===== src/rtl/padin_filt_if.sv =====
// Pad-side bundle for padin_filt: raw pad bus in, filtered level and edge pulses out.
interface padin_filt_if #(
    parameter int M = 7,
    parameter int N = 0
);
    logic [M:N] PADPIN;
    logic [M:N] OUT0;
    logic [M:N] RISE;
    logic [M:N] FALL;
    logic       CHG;

    modport master (
        output PADPIN,
        input  OUT0,
        input  RISE,
        input  FALL,
        input  CHG
    );

    modport slave (
        input  PADPIN,
        output OUT0,
        output RISE,
        output FALL,
        output CHG
    );
endinterface


===== src/rtl/padin_filt.sv =====
// Pad input conditioner: two-flop synchronizer, per-bit stability filter,
// and registered rise/fall/change pulses on every accepted level change.
module padin_filt #(
    parameter int M       = 7,
    parameter int N       = 0,
    parameter int FILT    = 3,
    parameter int CW      = 4,
    parameter bit RST_VAL = 1'b0
) (
    input logic         CLK,
    input logic         RESET,
    padin_filt_if.slave pad
);
    localparam int            W       = M - N + 1;
    localparam logic [CW-1:0] CNT_MAX = CW'(FILT - 1);

    logic [M:N]    s1_q, s2_q;
    logic [M:N]    out0_q, out0_d;
    logic [M:N]    rise_q, rise_d;
    logic [M:N]    fall_q, fall_d;
    logic          chg_q, chg_d;
    logic [CW-1:0] cnt_q [M:N];
    logic [CW-1:0] cnt_d [M:N];

    // NOTE: every output of this block gets a default first, so no path leaves a latch.
    always_comb begin
        out0_d = out0_q;
        rise_d = '0;
        fall_d = '0;
        for (int i = N; i <= M; i++) begin
            cnt_d[i] = '0;
            // A bit that keeps disagreeing with OUT0 for FILT samples is accepted.
            if (s2_q[i] != out0_q[i]) begin
                if (cnt_q[i] == CNT_MAX) begin
                    out0_d[i] = s2_q[i];
                    rise_d[i] = s2_q[i];
                    fall_d[i] = ~s2_q[i];
                end else begin
                    cnt_d[i] = cnt_q[i] + CW'(1);
                end
            end
        end
        chg_d = |(rise_d | fall_d);
    end

    // NOTE: state is updated with non-blocking assignments only; the counter array is
    // small and must start at zero, so it is reset along with everything else.
    always_ff @(posedge CLK) begin
        if (RESET) begin
            s1_q   <= {W{RST_VAL}};
            s2_q   <= {W{RST_VAL}};
            out0_q <= {W{RST_VAL}};
            rise_q <= '0;
            fall_q <= '0;
            chg_q  <= 1'b0;
            for (int i = N; i <= M; i++) begin
                cnt_q[i] <= '0;
            end
        end else begin
            s1_q   <= pad.PADPIN;
            s2_q   <= s1_q;
            out0_q <= out0_d;
            rise_q <= rise_d;
            fall_q <= fall_d;
            chg_q  <= chg_d;
            cnt_q  <= cnt_d;
        end
    end

    assign pad.OUT0 = out0_q;
    assign pad.RISE = rise_q;
    assign pad.FALL = fall_q;
    assign pad.CHG  = chg_q;
endmodule


===== src/flat_wrapper.sv =====
// flat-port wrapper written by rule: the top's interface ports become plain ports
module padin_filt_flat 
#(
    parameter int M       = 7,
    parameter int N       = 0,
    parameter int FILT    = 3,
    parameter int CW      = 4,
    parameter bit RST_VAL = 1'b0
)
  (CLK, RESET, pad_PADPIN, pad_OUT0, pad_RISE, pad_FALL, pad_CHG);
  padin_filt_if #(.M(M), .N(N)) pad_i ();
  input logic CLK;
  input logic RESET;
  input wire logic [$bits(pad_i.PADPIN)-1:0] pad_PADPIN;
  output wire logic [$bits(pad_i.OUT0)-1:0] pad_OUT0;
  output wire logic [$bits(pad_i.RISE)-1:0] pad_RISE;
  output wire logic [$bits(pad_i.FALL)-1:0] pad_FALL;
  output wire logic [$bits(pad_i.CHG)-1:0] pad_CHG;
  assign pad_i.PADPIN = pad_PADPIN;
  assign pad_OUT0 = pad_i.OUT0;
  assign pad_RISE = pad_i.RISE;
  assign pad_FALL = pad_i.FALL;
  assign pad_CHG = pad_i.CHG;
  padin_filt #(.M(M), .N(N), .FILT(FILT), .CW(CW), .RST_VAL(RST_VAL)) u_core (.CLK(CLK), .RESET(RESET), .pad(pad_i));
endmodule

===== config.mk =====
export PLATFORM = ihp-sg13g2
export DESIGN_NAME = padin_filt_flat
export DESIGN_NICKNAME = d
export VERILOG_FILES = /design/src/rtl/padin_filt_if.sv /design/src/rtl/padin_filt.sv /design/src/flat_wrapper.sv
export SDC_FILE = /design/constraint.sdc
export NUM_CORES = 1
export LEC_CHECK = 0
export BUFFER_PORTS_ARGS = -buffer_cell sg13g2_buf_2
export CAP_MARGIN = 20
export CELL_PAD_IN_SITES_DETAIL_PLACEMENT = 0
export CELL_PAD_IN_SITES_GLOBAL_PLACEMENT = 1
export CORE_MARGIN = 17
export CORE_UTILIZATION = 45
export DETAILED_ROUTE_END_ITERATION = 12
export PLACE_DENSITY_LB_ADDON = 0.1
export REMOVE_ABC_BUFFERS = 1
export SLEW_MARGIN = 20
export SYNTH_ARGS = -nofsm -noshare
export SYNTH_HDL_FRONTEND = slang
export SYNTH_SLANG_ARGS = --single-unit

===== constraint.sdc =====
create_clock -name CLK -period 0.9 [get_ports CLK]
set_input_delay 0.18 -clock CLK [delete_from_list [all_inputs] [get_ports CLK]]
set_output_delay 0.18 -clock CLK [all_outputs]
set_load 0.03 [all_outputs]

## Yosys cells after proc, flatten, opt, wreduce, memory -nomap -nowiden

Cells that the tools add are included.

| storage, ports and cells | value |
|---|---|
| input port bits | 10 |
| word-level logic and storage cells | 111 |
| output and inout bits | 25 |
| bits in registers | 73 |

| operators by class | value |
|---|---|
| equality and inequality tests | 16 |
| multiplexer cells | 32 |
| bitwise operators | 17 |
| $add $sub $neg | 8 |
| reductions and logical operators | 17 |

Operators with widths:

| kind | count |
|---|---|
| adder 4 x 1 -> 4 bit, second input constant | 8 |
| equality test 4 x 2 -> 1 bit, second input constant | 8 |
| 2-to-1 mux 1 bit | 32 |
| OR reduction 3 bit | 8 |
| NOT 1 bit | 16 |
| AND reduction 2 bit | 8 |
| != test 1 bit | 8 |
| bitwise OR 8 bit | 1 |
| OR reduction 8 bit | 1 |

## Depth between registers and ports, before layout

Gate-level depths: netlist of the first run.

| depth | value |
|---|---|
| word-level depth | 5 |
| depth in mapped cells | 4 |
| depth with buffers taken out | 4 |

## Worst setup path after synthesis of the first run

No wires, ideal clock.

| timing | value |
|---|---|
| path kind | register to register |
| start | register u_core.out0_q (netlist bit u_core.pad.OUT0[7]) |
| end | register u_core.chg_q (netlist: u_core.pad.CHG) |
| data required time | 774 ps |
| cell stages (with the launch flop) | 5 |
| clock period less this slack | 853 ps |
| slack | 47 ps |
| arrival time | 727 ps |
| path buffers | 0 |
| library setup time | 126 ps |
| path through | dfrbpq_1 xor2_1 nand4_1 and4_1 a21oi_1 |

| on the way | value |
|---|---|
| word-level cells in the longest chain between the ends | 4 |
| elaborated cells between the ends (all ways) | 5 |
| classes of those cells | eq/ne (1); mux (2); bitwise (1); reduce/logical (1) |

RTL lines:

| item | RTL line | source |
|---|---|---|
| from (decl) | padin_filt.sv:18 | `logic [M:N] out0_q, out0_d;` |
| from (signal assigned) | padin_filt.sv:52 | `out0_q <= {W{RST_VAL}};` |
| from (signal assigned) | padin_filt.sv:62 | `out0_q <= out0_d;` |
| != test 1 bit (*) | padin_filt.sv:33 | `if (s2_q[i] != out0_q[i]) begin` |
| 2-to-1 mux 1 bit | padin_filt.sv:33 |  |
| bitwise OR 8 bit (*) | padin_filt.sv:43 | `chg_d = \|(rise_d \| fall_d);` |
| OR reduction 8 bit (*) | padin_filt.sv:43 |  |
| to (signal assigned) | padin_filt.sv:65 | `chg_q <= chg_d;` |
| to (decl) | padin_filt.sv:21 | `logic chg_q, chg_d;` |

Every way passes the cells marked *; elsewhere a longest branch is shown, timed or not.
A chain may end at the register's enable or synchronous reset.

## Final worst setup path of the first run

| timing | value |
|---|---|
| start | register u_core.s2_q[7] (netlist name) |
| end | register u_core.chg_q (netlist: u_core.pad.CHG) |

| on the way | value |
|---|---|
| word-level cells in the longest chain between the ends | 5 |
| elaborated cells between the ends (all ways) | 8 |
| classes of those cells | eq/ne (1); mux (4); bitwise (2); reduce/logical (1) |

RTL lines:

| item | RTL line | source |
|---|---|---|
| from (decl) | padin_filt.sv:17 | `logic [M:N] s1_q, s2_q;` |
| from (signal assigned) | padin_filt.sv:51 | `s2_q <= {W{RST_VAL}};` |
| from (signal assigned) | padin_filt.sv:61 | `s2_q <= s1_q;` |
| NOT 1 bit | padin_filt.sv:37 | `fall_d[i] = ~s2_q[i];` |
| 2-to-1 mux 1 bit | padin_filt.sv:34 | `if (cnt_q[i] == CNT_MAX) begin` |
| 2-to-1 mux 1 bit | padin_filt.sv:33 |  |
| bitwise OR 8 bit (*) | padin_filt.sv:43 |  |
| OR reduction 8 bit (*) | padin_filt.sv:43 |  |

Marks and branches as above.

==> impl_metrics.tcl, run 1 <==
set metrics [dict create \
    final_nets 429 \
    cap_viol_max_count 0 \
    clk_pin_slew_ns 0.03 \
    dieArea_sq_mm 0.02094 \
    first_pass_iters 4 \
    worstHoldStart "RESET" \
    cts.sinks 73 \
    slew_viol_final 0 \
    port_buffers 34 \
    antenna_found_initial 0 \
    r2r_slack_ns 0.03 \
    cts_made_buffers 17 \
    vias_per_cell 4.722 \
    synthTopCellsByArea "dfrbpq_1 65%, xor2_1 6.3%, nor2_1 4.2%" \
    yosys_warnings 1 \
    r2r_cells 4 \
    p_switching_uw 940.8 \
    globalRoute.totalOverflow 0 \
    drive_above_1_share 0.2052 \
    ys_top_cells_by_count "73 x dfrbpq_1, 32 x nor2_1, 24 x nor2b_1, 24 x xor2_1" \
    io_pins 35 \
    p_clk_frac 0.322 \
    drc 0 \
    synthFlopType "dfrbpq_1" \
    grt_use_total 0.05137 \
    synth_seq_area_share 0.6484 \
    die_h_um 144.7 \
    placeableCoreArea_sq_mm 0.01168 \
    seqPwrFrac 0.653 \
    tritoncts "done" \
    p_sw_frac 0.1380 \
    netlist-cell-type-count 18 \
    syn_area_sq_mm 0.005516 \
    yosysTopAreaCellShare 0.6484 \
    status "complete, but fails checks" \
    vias 2002 \
    comb_power_share 0.024 \
    grt_pass1_vias 2045 \
    whs_path_depth 2 \
    max_freq_mhz 1152 \
    required_ns 1.11 \
    slew-limit-headroom 0.9226 \
    violations "fanout limit" \
    synth_top_area_cell "dfrbpq_1" \
    hpwl_um 5367 \
    start_util 0.4720 \
    totalWireLength_um 7280 \
    fillCellCount 602 \
    ys_seq_elements 73 \
    endpoint_kind "flop" \
    hp-class "input port to flop" \
    diodes 0 \
    grt_start_max_net_pins 17 \
    wl_metal3_um 3184 \
    min_period_ns 0.8680 \
    intPower_mw 5.878 \
    insertion_delay_ns 0.33 \
    path_max_fanout 4 \
    ant_nets 0 \
    root_buffer "buf_4" \
    dieWidth_um 144.7 \
    wl_metal4_um 37 \
    rsz0062_at_grt "true" \
    synth.avg_cell_area_sq_um 20.74 \
    netlist_instances 266 \
    max-vdd-ir-drop_v 0.009304 \
    wl_per_cell_um 17.17 \
    worst_pin_slew_ns 0.1940 \
    crit_type "flop to flop" \
    clockBufferDepth 2 \
    area_delta_synth_final_pct 32.17 \
    r2r_end "u_core.pad.CHG$_SDFF_PP0_" \
    h-tree-depth 4 \
    drv_fanout 1 \
    grt_pass1_wl_um 12010 \
    yosysMostFrequentCell "dfrbpq_1" \
    power_mw 6.819 \
    nWellTaps 0 \
    finalClockSkew_ns 0.002144 \
    finish.utilization 0.6239 \
    gp_congestion 0.4809 \
    worstPathArrival_ns 1.08 \
    hold_viol_final 0 \
    fin_crit_sh 0.9645 \
    drtIter0Drc 60 \
    cp-start-kind "flop" \
    leakage_nw 314.4 \
    metal2_length_um 4058 \
    setup_viol 0 \
    rows 28 \
    r2r-start "u_core.s2_q[7]$_SDFF_PP0_" \
    min_to "u_core.s1_q[2]$_SDFF_PP0_" \
    p_per_area_mw_per_mm2 935.3 \
]
## metal layers
metal   share of wire  vias to the layer above  global-route usage
Metal5              0                        -                   0
Metal4         0.0051                        0                   0
Metal3           0.44                        8             0.08108
Metal2           0.56                      822              0.1305
Metal1              -                     1172                   -
## layout by cell type (no fill, tap or decap), drive strengths merged
| master | n |
|---|---|
| xor2 | 24 |
| tiehi | 73 |
| nand3 | 16 |
| inv | 31 |
| nand2 | 8 |
| dlygate4sd3 | 8 |
| mux2 | 8 |
| and4 | 2 |
| nor4 | 16 |
| nand4 | 8 |
| nor2 | 40 |
| buf | 76 |
| nor2b | 24 |
| dfrbpq | 73 |
| xnor2 | 8 |
| a21oi | 1 |
| nand3b | 8 |
## logic make-up after synthesis
kind of cell              count (synthesis)  share of synthesized area
xor gates and xnor gates                 32                    0.08421
and+or+nand+nor                         122                     0.2053
other                                     1                   0.001316
buffers and inverters                    29                    0.03289
DFF                                      73                     0.6484
AOI/OAI and AO/OA                         1                   0.001645
muxes                                     8                    0.02632
## flip-flops by register name, summed over array words and instances (netlist names)
signal and count:
u_core.s1_q 8, u_core.pad.CHG 1, u_core.pad.FALL 8, u_core.s2_q 8, u_core.cnt_q 32, u_core.pad.RISE 8
u_core.pad.OUT0 8
## area by class of cell
cell class	instances	area (sq um)	share of cell area
clock buffers	17	391.9	0.05376
clock inverters	7	38.10	0.005226
inverters	24	145.2	0.01991
flip-flops and latches	73	3596	0.4933
repair buffers	67	838.3	0.1150
tie cells	73	529.8	0.07267
multi-input cells	163	1751	0.2402
## per-stage QoR
step,hold slack (ns),setup slack [ns],instance area [sq um],cells,TNS [ns]
after CTS,0.04832,0.0004187,7141,417,0
after floorplan,0.2327,0.05132,6002,333,0
after global placement,0.2507,0.02100,6496,385,0
after global routing,0.03843,-0.02593,7290,424,-0.03198
final,0.05234,0.03198,7290,424,0
after detailed placement,0.2511,0.01774,6496,385,0
## power groups by stage
stage	combinational [mW]	sequential, mW	clock, mW
after global placement	0.140	4.50	0
after global routing	0.189	4.45	2.40
after detailed placement	0.141	4.50	0
after CTS	0.163	4.45	2.27
final	0.167	4.46	2.20
after floorplan	0.0779	4.49	0
## what timing repair did
action,4_1_cts,5_1_grt
hold buffers,8,0
setup buffers,2,7
hold endpoints to repair,8,0
resized for setup,18,12
pin swaps,1,9
setup endpoints to repair,8,12
## critical path: stages, from the launching register on
cell	delay, ns
dfrbpq_1	0.21
xor2_1	0.16
nand4_1	0.16
and4_1	0.14
a21oi_1	0.07
## worst max path at each step
stage                                    start                         to  slack, ns  depth (start not counted)
2_1_floorplan  u_core.pad.OUT0[7]$_SDFFE_PP0P_  u_core.pad.CHG$_SDFF_PP0_       0.05                          4
3_3_place_gp   u_core.pad.OUT0[4]$_SDFFE_PP0P_  u_core.pad.CHG$_SDFF_PP0_       0.02                          4
3_5_place_dp         u_core.s2_q[5]$_SDFF_PP0_  u_core.pad.CHG$_SDFF_PP0_       0.02                          4
4_1_cts        u_core.pad.OUT0[5]$_SDFFE_PP0P_                pad_OUT0[5]     0.0004                          2
5_1_grt              u_core.s2_q[5]$_SDFF_PP0_  u_core.pad.CHG$_SDFF_PP0_      -0.03                          4
6_report             u_core.s2_q[7]$_SDFF_PP0_  u_core.pad.CHG$_SDFF_PP0_       0.03                          4
Note: power is estimated with default switching activity, not from simulation.
==> run 2, diff against run 1 <==
--- a/config.mk
+++ b/config.mk
@@ -5,7 +5,7 @@
 export SDC_FILE = /design/constraint.sdc
 export NUM_CORES = 1
 export LEC_CHECK = 0
-export BUFFER_PORTS_ARGS = -buffer_cell sg13g2_buf_2
+export BUFFER_PORTS_ARGS = -buffer_cell sg13g2_buf_4
 export CAP_MARGIN = 20
 export CELL_PAD_IN_SITES_DETAIL_PLACEMENT = 0
 export CELL_PAD_IN_SITES_GLOBAL_PLACEMENT = 1
==> impl_metrics.tcl, run 2 (synthesis gave the netlist of run 1 again) <==
set metrics [dict create \
    status "complete, but fails checks" \
    violations "fanout limit" \
    final_area_sq_mm 0.007383 \
    cp-start-kind "flop" \
    grt_start_max_net_pins 17 \
    dpl_cell_area_sq_mm 0.006675 \
    grt_pass1_wl_um 12470 \
    min_period_ns 0.8575 \
    leakage_nw 313.6 \
    diodes 0 \
    drc 0 \
    finalClockSkew_ns 0.005109 \
    antenna_found_initial 0 \
    layout_commonest_cell "tiehi" \
    h-tree-depth 4 \
    grt_pass1_vias 2121 \
    slew-limit-headroom 0.9199 \
    totalWireLength_um 7569 \
    worst_pin_slew_ns 0.2009 \
    wl_per_cell_um 17.85 \
    multiInputGateArea_sq_mm 0.001751 \
    nWellTaps 0 \
    area_delta_synth_final_pct 33.85 \
    fin_crit_sh 0.9527 \
    fin_cells 424 \
    cts.sinks 73 \
    clk_pin_slew_ns 0.03 \
    seq_area_sq_mm 0.003591 \
    final_cell_mix "73 x tiehi, 65 x dfrbpq_1, 32 x nor2_1, 32 x buf_4" \
    vias_per_cell 4.764 \
    final_nets 429 \
    rsz0062_at_grt "true" \
    largest_reg_flops 32 \
    hp-class "input port to flop" \
    ant_nets 0 \
    layout_setup_ws_ns 0.04255 \
    crit_type "flop to primary output" \
    dieArea_sq_mm 0.02094 \
    start_util 0.4720 \
    worstPathArrival_ns 0.68 \
    holdWs_ns 0.009591 \
    hold_viol_final 0 \
    drv_fanout 1 \
    preCtsSetupSlack_ns 0.05232 \
    insertion_delay_ns 0.33 \
    largest_register "u_core.cnt_q" \
    placeableCoreArea_sq_mm 0.01168 \
    max-vdd-ir-drop_v 0.008122 \
    drtIter0Drc 108 \
    grt_use_total 0.05297 \
    port_buffers 34 \
    fillCellCount 589 \
    tritoncts "done" \
    globalRoute.totalOverflow 0 \
    p_per_area_mw_per_mm2 925.9 \
    first_pass_iters 4 \
    slew_viol_final 0 \
    cap_viol_max_count 0 \
    io_pins 35 \
    setup_tns_ns 0 \
    die_h_um 144.7 \
    path_max_fanout 2 \
    vias 2020 \
    setup_viol 0 \
    hpwl_um 5592 \
    dieWidth_um 144.7 \
    endpoint_kind "primary output" \
    cts_made_buffers 17 \
    dp_cells 390 \
    root_buffer "buf_4" \
    gp_congestion 0.4734 \
    drive_above_1_share 0.1958 \
    rows 28 \
    clockBufferDepth 2 \
    required_ns 0.72 \
    max_freq_mhz 1166 \
]
[run 2: cell count changes in the layout (fill, tap and decap cells not counted), sizes merged]
cell / before / now
buf: 76 / 75
dlygate4sd3: 8 / 9
[run 2: power by group]
part / switching (mW) / internal [mW] / total, mW
combinational: 0.0859 / 0.0846 / 0.170
clock: 0.852 / 1.36 / 2.21
sequential: 0.0186 / 4.43 / 4.45
[run 2: through the flow]
step / power (mW) / util
2_1_floorplan: 4.570 / -
3_3_place_gp: 4.635 / 0.5713
3_5_place_dp: 4.636 / 0.5713
4_1_cts: 6.886 / 0.6222
5_1_grt: 7.050 / 0.6318
6_report: 6.836 / 0.6318
[run 2: worst paths after layout]
path / from / to / slack, ns / depth (start not counted)
max: u_core.pad.OUT0[4]$_SDFFE_PP0P_ / pad_OUT0[4] / 0.04 / 2
min: RESET / u_core.s1_q[1]$_SDFF_PP0_ / 0.01 / 2
max reg2reg: u_core.cnt_q[22]$_SDFF_PP0_ / u_core.pad.OUT0[5]$_SDFFE_PP0P_ / 0.04 / 4
min reg2reg: u_core.s1_q[5]$_SDFF_PP0_ / u_core.s2_q[5]$_SDFF_PP0_ / 0.26 / 1
[run 2: final cells by class]
class,count,share of cell area
flip-flops and latches,73,0.4864
repair buffers,67,0.1268
inverters,24,0.01966
tie cells,73,0.07176
clock inverters,7,0.005161
clock buffers,17,0.05308
multi-input cells,163,0.2372
[run 2: worst max-delay path, stage by stage (launching register included)]
cell and delay [ns]:
dfrbpq_2 0.19, buf_2 0.08, buf_8 0.08
[run 2: layer usage]
layer	wire length [um]	track usage	vias up
Metal3	3318	0.08454	2
Metal2	4238	0.1333	850
Metal1	-	-	1168
Metal4	13	0	0
Metal5	0	0	-
[run 2: timing repair]
| item | in CTS | in global routing |
|---|---|---|
| gates resized for setup | 11 | 9 |
| pin swaps | 0 | 3 |
| hold buffers | 8 | 1 |
| hold endpoints to repair | 8 | 1 |
| setup endpoints to repair | 7 | 8 |
| setup buffers | 3 | 1 |
==> run 3, diff against run 2 <==
--- a/config.mk
+++ b/config.mk
@@ -9,6 +9,7 @@
 export CAP_MARGIN = 20
 export CELL_PAD_IN_SITES_DETAIL_PLACEMENT = 0
 export CELL_PAD_IN_SITES_GLOBAL_PLACEMENT = 1
+export CORE_ASPECT_RATIO = 1.2
 export CORE_MARGIN = 17
 export CORE_UTILIZATION = 45
 export DETAILED_ROUTE_END_ITERATION = 12
==> impl_metrics.tcl, run 3 (synthesis gave the netlist of run 1 again) <==
set metrics [dict create \
    fin_crit_sh 0.9736 \
    drive_above_1_share 0.1991 \
    tritoncts "done" \
    root_buffer "buf_4" \
    rows 31 \
    cap_viol_max_count 0 \
    hp-class "input port to flop" \
    power_mw 6.839 \
    required_ns 1.11 \
    crit_end "u_core.pad.CHG$_SDFF_PP0_" \
    startpoint "u_core.s2_q[0]$_SDFF_PP0_" \
    p_per_area_mw_per_mm2 915.7 \
    dp_cells 392 \
    dieArea_sq_mm 0.02097 \
    drtIter0Drc 103 \
    first_pass_iters 4 \
    leakage_nw 313.3 \
    setup_tns_ns 0 \
    cp_cell_sequence "xor2_1 -> nand4_1 -> and4_1 -> a21oi_2" \
    status "complete, but fails checks" \
    final_nets 442 \
    layout_commonest_cell "tiehi" \
    vias 2058 \
    grt_start_max_net_pins 17 \
    gp_congestion 0.4675 \
    drv_fanout 1 \
    ant_nets 0 \
    endpoint_kind "flop" \
    gr-max-usage-layer "Metal2" \
    hold_viol_final 0 \
    insertion_delay_ns 0.33 \
    cp-start-kind "flop" \
    grt_pass1_vias 2146 \
    worstPathArrival_ns 1.09 \
    grt_util_metal3 0.07961 \
    placeableCoreArea_sq_mm 0.01176 \
    crit_type "flop to flop" \
    cts.sinks 73 \
    max_freq_mhz 1141 \
    min_period_ns 0.8762 \
    r2r-start "u_core.s2_q[0]$_SDFF_PP0_" \
    finalClockSkew_ns 0.003742 \
    fin_cells 437 \
    clk_pin_slew_ns 0.03 \
    setup_viol 0 \
    nWellTaps 0 \
    io_pins 35 \
    drc 0 \
    largest_reg_flops 32 \
    largest_register "u_core.cnt_q" \
    vias_per_cell 4.709 \
    r2r_slack_ns 0.02 \
    grt_pass1_wl_um 12720 \
    diodes 0 \
    totalWireLength_um 7696 \
    max-vdd-ir-drop_v 0.01294 \
    die_h_um 155.3 \
    path_max_fanout 2 \
    worst_pin_slew_ns 0.1893 \
    clockBufferDepth 2 \
    area_delta_synth_final_pct 35.39 \
    globalRoute.totalOverflow 0 \
    violations "fanout limit" \
    h-tree-depth 4 \
    hpwl_um 5605 \
    rsz0062_at_grt "true" \
    critPathMaxStageDelay_ns 0.20 \
    final_cell_mix "73 x tiehi, 62 x dfrbpq_1, 33 x buf_4" \
    crit_family "simple AND/OR/NAND/NOR gates" \
    cts_made_buffers 17 \
    r2r_cells 4 \
    wl_per_cell_um 17.61 \
    worst-path-buf-inv 0 \
    fillCellCount 598 \
    crit_cells 4 \
    dieWidth_um 135.1 \
    antenna_found_initial 0 \
    r2r_end "u_core.pad.CHG$_SDFF_PP0_" \
    grt_use_total 0.05556 \
    grt.metal2_usage 0.1500 \
    start_util 0.4692 \
    slowest_stage "nand4_1" \
    slew_viol_final 0 \
    slew-limit-headroom 0.9245 \
    port_buffers 34 \
    groute.layer.metal4.usage 0 \
]
-- run 3: cell types whose count changed in the layout (fill, tap and decap cells not counted) --
cell           delta
a21oi_2           +1
buf_8             +2
buf_1            +15
dfrbpq_2          +3
dlygate4sd3_1     -2
buf_16            -1
buf_4             +1
a21oi_1           -1
buf_2             -2
dfrbpq_1          -3
-- run 3: power by group --
group,internal (mW),switching [mW],total (mW)
clock,1.36,0.846,2.21
combinational,0.0887,0.0897,0.178
sequential,4.44,0.0171,4.45
total,5.89,0.953,6.84
-- run 3: per-layer routing --
layer | vias up | routed length (um)
Metal1 | 1197 | -
Metal2 | 843 | 4754
Metal3 | 15 | 2862
Metal4 | 3 | 58
Metal5 | - | 20
-- run 3: worst min path at each step --
| stage | start | end | depth (start not counted) |
|---|---|---|---|
| floorplan | RESET | u_core.pad.CHG$_SDFF_PP0_ | 1 |
| global placement | u_core.s1_q[4]$_SDFF_PP0_ | u_core.s2_q[4]$_SDFF_PP0_ | 1 |
| detailed placement | u_core.s1_q[4]$_SDFF_PP0_ | u_core.s2_q[4]$_SDFF_PP0_ | 1 |
| CTS | pad_PADPIN[4] | u_core.s1_q[4]$_SDFF_PP0_ | 2 |
| global route | pad_PADPIN[4] | u_core.s1_q[4]$_SDFF_PP0_ | 2 |
| finish | RESET | u_core.s1_q[1]$_SDFF_PP0_ | 2 |
-- run 3: layout make-up --
class,instances,area (sq um),share of cell area
tie cells,73,529.8,0.07094
multi-input cells,163,1756,0.2352
inverters,24,145.2,0.01944
clock inverters,7,38.10,0.005102
repair buffers,80,1011,0.1353
clock buffers,17,391.9,0.05248
flip-flops and latches,73,3596,0.4815
-- run 3: what timing repair did --
action,CTS,global route
hold endpoints to repair,7,0
gates resized for setup,11,10
gates cloned,0,0
setup endpoints to repair,9,19
setup buffers,3,15
pin swaps,6,19
hold buffers,7,0
-- run 3: metrics by stage --
step | setup WS [ns] | util | cell area (sq um) | hold slack, ns
after detailed placement | -0.02626 | 0.5709 | 6711 | 0.2496
final | 0.02379 | 0.6353 | 7468 | 0.02293
after global placement | -0.006932 | 0.5709 | 6711 | 0.2486
after CTS | 0.005025 | 0.6208 | 7298 | 0.01285
after floorplan | 0.05132 | - | 6002 | 0.2327
after global routing | -0.01226 | 0.6353 | 7468 | 0.003076
